--- config.mk ---
export PLATFORM = ihp-sg13g2
export DESIGN_NAME = lcd_ascii_formatter
export DESIGN_NICKNAME = d
export VERILOG_FILES = /design/src/rtl/lcd_ascii_pkg.sv /design/src/rtl/lcd_digit_to_ascii.sv /design/src/rtl/lcd_ascii_formatter.sv
export SDC_FILE = /design/constraint.sdc
export NUM_CORES = 1
export LEC_CHECK = 0
export ABC_AREA = 1
export BUFFER_PORTS_ARGS = -buffer_cell sg13g2_buf_2
export CAP_MARGIN = 20
export CORE_ASPECT_RATIO = 0.8
export CORE_MARGIN = 25
export CORE_UTILIZATION = 63
export DETAILED_ROUTE_END_ITERATION = 12
export GPL_ROUTABILITY_DRIVEN = 0
export PLACE_DENSITY = 0.95
export SYNTH_ARGS = -nofsm -noshare
export SYNTH_HDL_FRONTEND = slang
export SYNTH_HIERARCHICAL = 1
export SYNTH_SLANG_ARGS = --single-unit
--- constraint.sdc ---
create_clock -name iCLK -period 2 [get_ports iCLK]
set_input_delay 0.4 -clock iCLK [delete_from_list [all_inputs] [get_ports iCLK]]
set_output_delay 0.4 -clock iCLK [all_outputs]
set_load 0.01 [all_outputs]
--- src/rtl/lcd_ascii_pkg.sv ---
// Shared types and constants for the LCD ASCII formatter.
// States, ASCII code points and BCD sizing.
package lcd_ascii_pkg;

  typedef enum logic [1:0] {
    IDLE = 2'd0,
    CONV = 2'd1,
    FMT  = 2'd2
  } state_e;

  localparam logic [7:0] ASCII_SPACE = 8'h20;
  localparam logic [7:0] ASCII_ZERO  = 8'h30;
  localparam logic [7:0] ASCII_A     = 8'h41;

  localparam int CHARS = 5;
  localparam int BCD_W = 20;

endpackage

--- src/rtl/lcd_digit_to_ascii.sv ---
// One 4-bit digit to its ASCII glyph.
// 0..9 map to '0'..'9', 10..15 to 'A'..'F'.
module lcd_digit_to_ascii
  import lcd_ascii_pkg::*;
(
  input  logic [3:0] iDIGIT,
  output logic [7:0] oCHAR
);

  always_comb begin
    if (iDIGIT < 4'd10) oCHAR = ASCII_ZERO + {4'h0, iDIGIT};
    else oCHAR = ASCII_A + {4'h0, iDIGIT} - 8'd10;
  end

endmodule

--- src/rtl/lcd_ascii_formatter.sv ---
// 16-bit value to five ASCII chars, decimal or hex.
// Decimal runs a bit-serial double-dabble before formatting.
module lcd_ascii_formatter
  import lcd_ascii_pkg::*;
#(
  parameter int WIDTH = 16,
  parameter int CHARS = 5
) (
  input  logic               iCLK,
  input  logic               iRST,
  input  logic               iSTART,
  input  logic [WIDTH-1:0]   iVALUE,
  input  logic               iHEX,
  input  logic               iBLANK,
  output logic               oBUSY,
  output logic               oDONE,
  output logic [8*CHARS-1:0] oASCII
);

  state_e state_q, state_d;
  logic [WIDTH-1:0] val_q, val_d;
  logic hex_q, hex_d;
  logic blank_q, blank_d;
  logic [BCD_W-1:0] bcd_q, bcd_d, bcd_adj;
  logic [3:0] cnt_q, cnt_d;
  logic [8*CHARS-1:0] ascii_q, ascii_d;
  logic done_q, done_d;

  logic [CHARS-1:0][3:0] dig;
  logic [CHARS-1:0][7:0] chr;
  logic [CHARS-1:0][7:0] txt;
  logic lead;

  always_comb begin
    bcd_adj = bcd_q;
    for (int i = 0; i < CHARS; i++) begin
      if (bcd_q[4*i+:4] >= 4'd5)
        bcd_adj[4*i+:4] = bcd_q[4*i+:4] + 4'd3;
    end
  end

  // Both modes share the converters; hex has a zero top digit.
  assign dig = hex_q ? {4'h0, val_q} : bcd_q;

  for (genvar g = 0; g < CHARS; g++) begin : g_dig
    lcd_digit_to_ascii u_dig (
      .iDIGIT(dig[g]),
      .oCHAR (chr[g])
    );
  end

  always_comb begin
    txt  = chr;
    lead = blank_q;
    for (int i = CHARS - 1; i > 0; i--) begin
      if (lead && dig[i] == 4'h0) txt[i] = ASCII_SPACE;
      else lead = 1'b0;
    end
    if (hex_q) txt[CHARS-1] = ASCII_SPACE;
  end

  always_comb begin
    state_d = state_q;
    val_d   = val_q;
    hex_d   = hex_q;
    blank_d = blank_q;
    bcd_d   = bcd_q;
    cnt_d   = cnt_q;
    ascii_d = ascii_q;
    done_d  = 1'b0;
    unique case (state_q)
      IDLE: begin
        if (iSTART) begin
          val_d   = iVALUE;
          hex_d   = iHEX;
          blank_d = iBLANK;
          bcd_d   = '0;
          cnt_d   = '0;
          state_d = iHEX ? FMT : CONV;
        end
      end
      CONV: begin
        bcd_d = {bcd_adj[BCD_W-2:0], val_q[WIDTH-1]};
        val_d = {val_q[WIDTH-2:0], 1'b0};
        cnt_d = cnt_q + 4'd1;
        if (cnt_q == 4'd15) state_d = FMT;
      end
      FMT: begin
        ascii_d = txt;
        done_d  = 1'b1;
        state_d = IDLE;
      end
      default: state_d = IDLE;
    endcase
  end

  always_ff @(posedge iCLK) begin
    if (iRST) begin
      state_q <= IDLE;
      val_q   <= '0;
      hex_q   <= 1'b0;
      blank_q <= 1'b0;
      bcd_q   <= '0;
      cnt_q   <= '0;
      ascii_q <= {CHARS{ASCII_SPACE}};
      done_q  <= 1'b0;
    end else begin
      state_q <= state_d;
      val_q   <= val_d;
      hex_q   <= hex_d;
      blank_q <= blank_d;
      bcd_q   <= bcd_d;
      cnt_q   <= cnt_d;
      ascii_q <= ascii_d;
      done_q  <= done_d;
    end
  end

  assign oBUSY  = (state_q != IDLE);
  assign oDONE  = done_q;
  assign oASCII = ascii_q;

endmodule

# Word level (Yosys, flattened, before mapping)
# Cells that the tools add are included.
totals:
  reg_bits: 85
  latchBits: 0
  ram_bits: 0
  mem_bits_ro: 0
  in_bits: 21
  elab_cells: 88
  n_memories: 0
classes:
  addsub: 21
  multipliers: 0
  div_mod_pow: 0
  order_cmp: 10
  eq_ne: 5
  shifts: 0
  n_mux: 30
  n_bitwise: 0
  n_reduce_logical: 14
op_table:
  columns: ["operator", "n"]
  rows:
  - ["two-way mux 8 bit", 10]
  - ["adder 7 x 4 -> 8 bit (first input constant)", 5]
  - ["two-way mux 20 bit", 2]
  - ["case mux 20 bit (2 select lines)", 1]
  - ["subtractor 8 x 4 -> 8 bit (second input constant)", 5]
  - ["adder 6 x 4 -> 7 bit (first input constant)", 5]
  - ["case mux 16 bit (2 select lines)", 1]
  - ["greater-or-equal comparator 4 x 3 -> 1 bit (second input constant)", 5]
  - ["< comparator 4 bit (second input constant)", 5]
  - ["two-way mux 4 bit", 5]
  - ["adder 4 x 2 -> 4 bit (second input constant)", 4]
  - ["logical NOT 4 bit", 4]
  - ["two-way mux 16 bit", 1]
  - ["case mux 4 bit (2 select lines)", 1]
  - ["two-way mux 2 bit", 3]
  - ["AND reduction 2 bit", 3]
  - ["adder 4 x 1 -> 4 bit (second input constant)", 1]
  - ["equality test 4 bit (second input constant)", 1]
  - ["logical AND 1 bit", 4]
  - ["two-way mux 1 bit", 4]
  - ["!= test 2 bit (second input constant)", 2]
  - ["case mux 2 bit (2 select lines)", 1]
  - ["nonzero test 2 bit", 2]
  - ["adder 3 x 2 -> 3 bit (second input constant)", 1]
  - ["4 further kinds", 4]

# Depth between registers and ports, before layout
logic_depth:
  ltp_word: 10
  mapped_depth: 13
  depth_no_buf: 10

# By module
# Netlist, hierarchy kept.
by_module_without_submodules:
  columns: ["module", "n_inst", "cells_each", "area_per_inst_um2", "seq_area_each_um2"]
  rows:
  - ["lcd_ascii_formatter", 1, 536, 7952.4, 4164.0]
  - ["lcd_digit_to_ascii", 5, 17, 157.9, 0.0]

# Worst setup path after synthesis
# Ideal clock, no wire load.
synth_timing:
  kind: "input port to flip-flop"
  start: "in iSTART"
  end: "reg hex_q"
  setup_time_ns: 0.138
  arrival_time_ns: 0.957
  slack_ns: 0.905
  stages: 5
  path_cell_list: "o21ai_1 buf_1 inv_1 buf_1 a221oi_1"
synth_between:
  elab_chain_len: 1
synth_rtl:
  columns: ["element", "line_no", "rtl"]
  rows:
  - ["start, declared", "lcd_ascii_formatter.sv:11", "input logic iSTART,"]
  - ["AND reduction 2 bit (no source line)", null, null]
  - ["end signal, assigned", "lcd_ascii_formatter.sv:101", "hex_q <= 1'b0;"]
  - ["end signal, assigned", "lcd_ascii_formatter.sv:110", "hex_q <= hex_d;"]
  - ["end, declared", "lcd_ascii_formatter.sv:22", "logic hex_q, hex_d;"]
# Every way passes these cells.
# A chain may end at the register's enable or synchronous reset.

==> PnR_summary.wiki <==
{| class="wikitable"
! Metric !! Value
|-
| Total detailed-routing wirelength || 17,400 um
|-
| Buffer type at the clock tree root || buf_4
|-
| Total of buffers placed on input and output ports || 62
|-
| Number of antenna cells inserted || 0
|-
| Number of distinct standard cells referenced by the synthesized netlist || 32
|-
| Power per unit of standard cell area || 387 nW/um^2
|-
| Highest net fanout along the worst path || 8
|-
| Final cycle utilization of the critical path || 82.7%
|-
| Global-route wire length before repair || 28,100 um
|-
| Hold buffer count at CTS || 0
|-
| Post-synthesis sequential area ratio || 47.6%
|-
| Grt peak-use layer || Metal2
|-
| Count of mapped cells out of synthesis || 621
|-
| Worst-Margin Slew || 0.335 ns
|-
| Initial antenna violation count || 0
|-
| Number of buffers created by CTS || 17
|-
| Reg clk slew, reported paths || 0.04 ns
|-
| Most numerous cell in the Yosys netlist || nand2_1
|-
| Number of ports placed on the die boundary || 63
|-
| Failing checks || fanout limit
|-
| Outcome || complete, but fails checks
|-
| Arrival @ worst endpoint || 1.87 ns
|-
| Wire per inst || 21.8 um
|-
| Via-to-Cell Ratio || 5.80
|-
| WS Path Type || register to register
|-
| Clock tree sinks || 85
|-
| Number of rows created at floorplan || 27
|-
| Cell area after synthesis || 8740 um^2
|-
| Maximum vdd drop || 4.88 mV
|-
| Full die area || 28,200 um^2
|-
| Kind of start point of the critical path || register
|-
| Final Setup Violations || 0
|-
| Worst-case headroom to the max-slew limit || 86.6%
|-
| Ratio of cells with drive above 1 in the final layout || 15.4%
|-
| DR vias || 4,623
|-
| GR Util Metal3 || 11.7%
|-
| Main synth FF type || dfrbpq_1
|-
| Count of endpoints failing hold in the final timing report || 0
|-
| Number of setup buffers added after CTS || 0
|-
| Post-synth top area share || 47.6%
|-
| Global route overflow || 0
|-
| Instance area after placement || 9840 um^2
|-
| Area of all placed cells without fillers || 10,300 um^2
|-
| Final Util || 76.9%
|-
| Number of tap cells inserted || 0
|-
| Chip height || 155 um
|-
| Fill cell count || 596
|-
| Skew final || 0.00565 ns
|-
| Dominant cells by area after synthesis || dfrbpq_1 48%, a21oi_1 11%, nand2_1 9.5%
|-
| Metal2 layer wirelength in the final routing || 9400 um
|-
| Overall routing resource usage || 8.50%
|-
| Synth top cells by count || 114 x nand2_1, 103 x a21oi_1, 85 x dfrbpq_1
|-
| Final Critical Period || 1.65 ns
|-
| Highest cell delay on the worst timing path || 0.32 ns
|-
| Setup repair after global routing missed its margin || false
|-
| Largest net degree at the start of global routing || 17
|-
| Routing usage on Metal4 || 0.433%
|-
| DR iter-0 viols || 357
|-
| Yosys warning count || 8
|-
| Most used cell along the critical path || nand2_1
|-
| Maximum clock rate || 605 MHz
|-
| Number of synthesized register bits || 85
|-
| Worst setup EP type || register
|-
| Core area || 13,400 um^2
|-
| Number of nets still failing antenna checks after routing || 0
|-
| Total Metal4 wirelength after detailed routing || 1220 um
|-
| Series of cell instances along the critical path || buf_1 > buf_1 > nand2_1 > nand2_2 > nor2_2 > nand2_1 > nor2_2 > nand3_1 > nand2_1 > a21oi_1
|-
| DR DRC count || 0
|-
| Wire length on Metal3 || 6750 um
|-
| Number of global-route vias before repair || 4,474
|-
| Area growth syn-to-layout || 17.7%
|-
| Static power due to leakage || 0.249 uW
|-
| Post-detailed-placement half-perimeter wirelength || 13,700 um
|-
| Clock tree from TritonCTS || built
|-
| Worst endpoint required time || 2.22 ns
|-
| Number of slew-limit violations in the final report || 0
|-
| Power, Total || 3980 uW
|-
| Clock latency of the later-clocked register in the worst-skew pair || 0.34 ns
|-
| Total Nets Final || 809
|-
| Clock Tree Buf Depth || 2
|-
| Initial standard-cell utilization of the core || 65.4%
|-
| Final sum of negative setup slack || 0 ns
|-
| Area leader, netlist || dfrbpq_1
|-
| Mean post-synth cell area || 14.1 um^2
|-
| Iteration count of the initial detailed-routing pass || 5
|-
| Max-cap violations || 0
|-
| Die X || 182 um
|-
| Slowest stage cell, crit path || nand3_1
|-
| Hold WC Path Type || input pin to register
|-
| Minimum hold slack || 0.224 ns
|-
| GR Util Metal2 || 23.4%
|-
| Max-fanout violation count || 1
|-
| Post_cts resized || 0
|-
| H-tree depth || 4
|}
## placed cells by master (no fill, tap or decap), types with 11 or more instances in the layout
cell type,instances
nor2_1,20
nor3_1,12
nand3_1,17
a21oi_1,103
o21ai_1,76
nor2_2,16
nor2b_1,23
nand2_1,114
buf_2,64
inv_1,71
tiehi,85
buf_1,45
dfrbpq_1,85
buf_8,16
nor2b_2,11
## cell families (layout without fill, tap and decap cells)
family,after synthesis,in the layout,share of synthesized area [%]
and+or+nand+nor,231,231,22.6
AOI/OAI and AO/OA,186,186,19.6
buffers and inverters,112,204,9.49
DFF,85,85,47.6
other,6,90,0.498
xor gates and xnor gates,1,1,0.166
## layer usage
metal   up-vias  share of wire, %
Metal4        2               7.0
Metal5        -             0.029
Metal2     2074                54
Metal3      213                39
Metal1     2334                 -
## flip-flops by register name (all words and copies together), names as in the netlist
signal and cells:
bcd_q 20, blank_q 1, cnt_q 4, hex_q 1, oASCII 40, oDONE 1
state_q 2, val_q 16
## cell type report
cell class,instances,area (um^2),area share [%]
clock buffers,17,392,3.81
clock inverters,11,59.9,0.582
inverters,67,406,3.95
multi-input cells,418,3710,36.0
flip-flops and latches,85,4160,40.5
tie cells,90,653,6.35
repair buffers,109,907,8.82
## final timing paths
path	from	endpoint	slack [ns]	depth (start not counted)
worst max-delay path	hex_q	oASCII[9]	0.35	10
worst min register to register	cnt_q[1]	cnt_q[1]	0.31	2
worst min-delay path	iBLANK	blank_q	0.22	3
worst max register to register	hex_q	oASCII[9]	0.35	10
## metrics by stage
stage	instances	setup WS, ns
final	797	0.346
after global routing	797	0.188
after CTS	797	0.368
after detailed placement	769	0.412
after global placement	769	0.483
after floorplan	705	0.905
## worst max-delay path: cells and delay by family (launching register included)
| kind | cells | cell delay, ns |
|---|---|---|
| compound gates | 1 | 0.08 |
| flops | 1 | 0.27 |
| buf+inv | 2 | 0.33 |
| simple gates | 7 | 0.84 |
## power breakdown
group,total (uW),internal (uW),switching (uW)
Sequential,2490,2430,55.1
Clock,1070,620,455
Combinational,419,144,274
No activity file was read; power rests on OpenSTA's default activity.
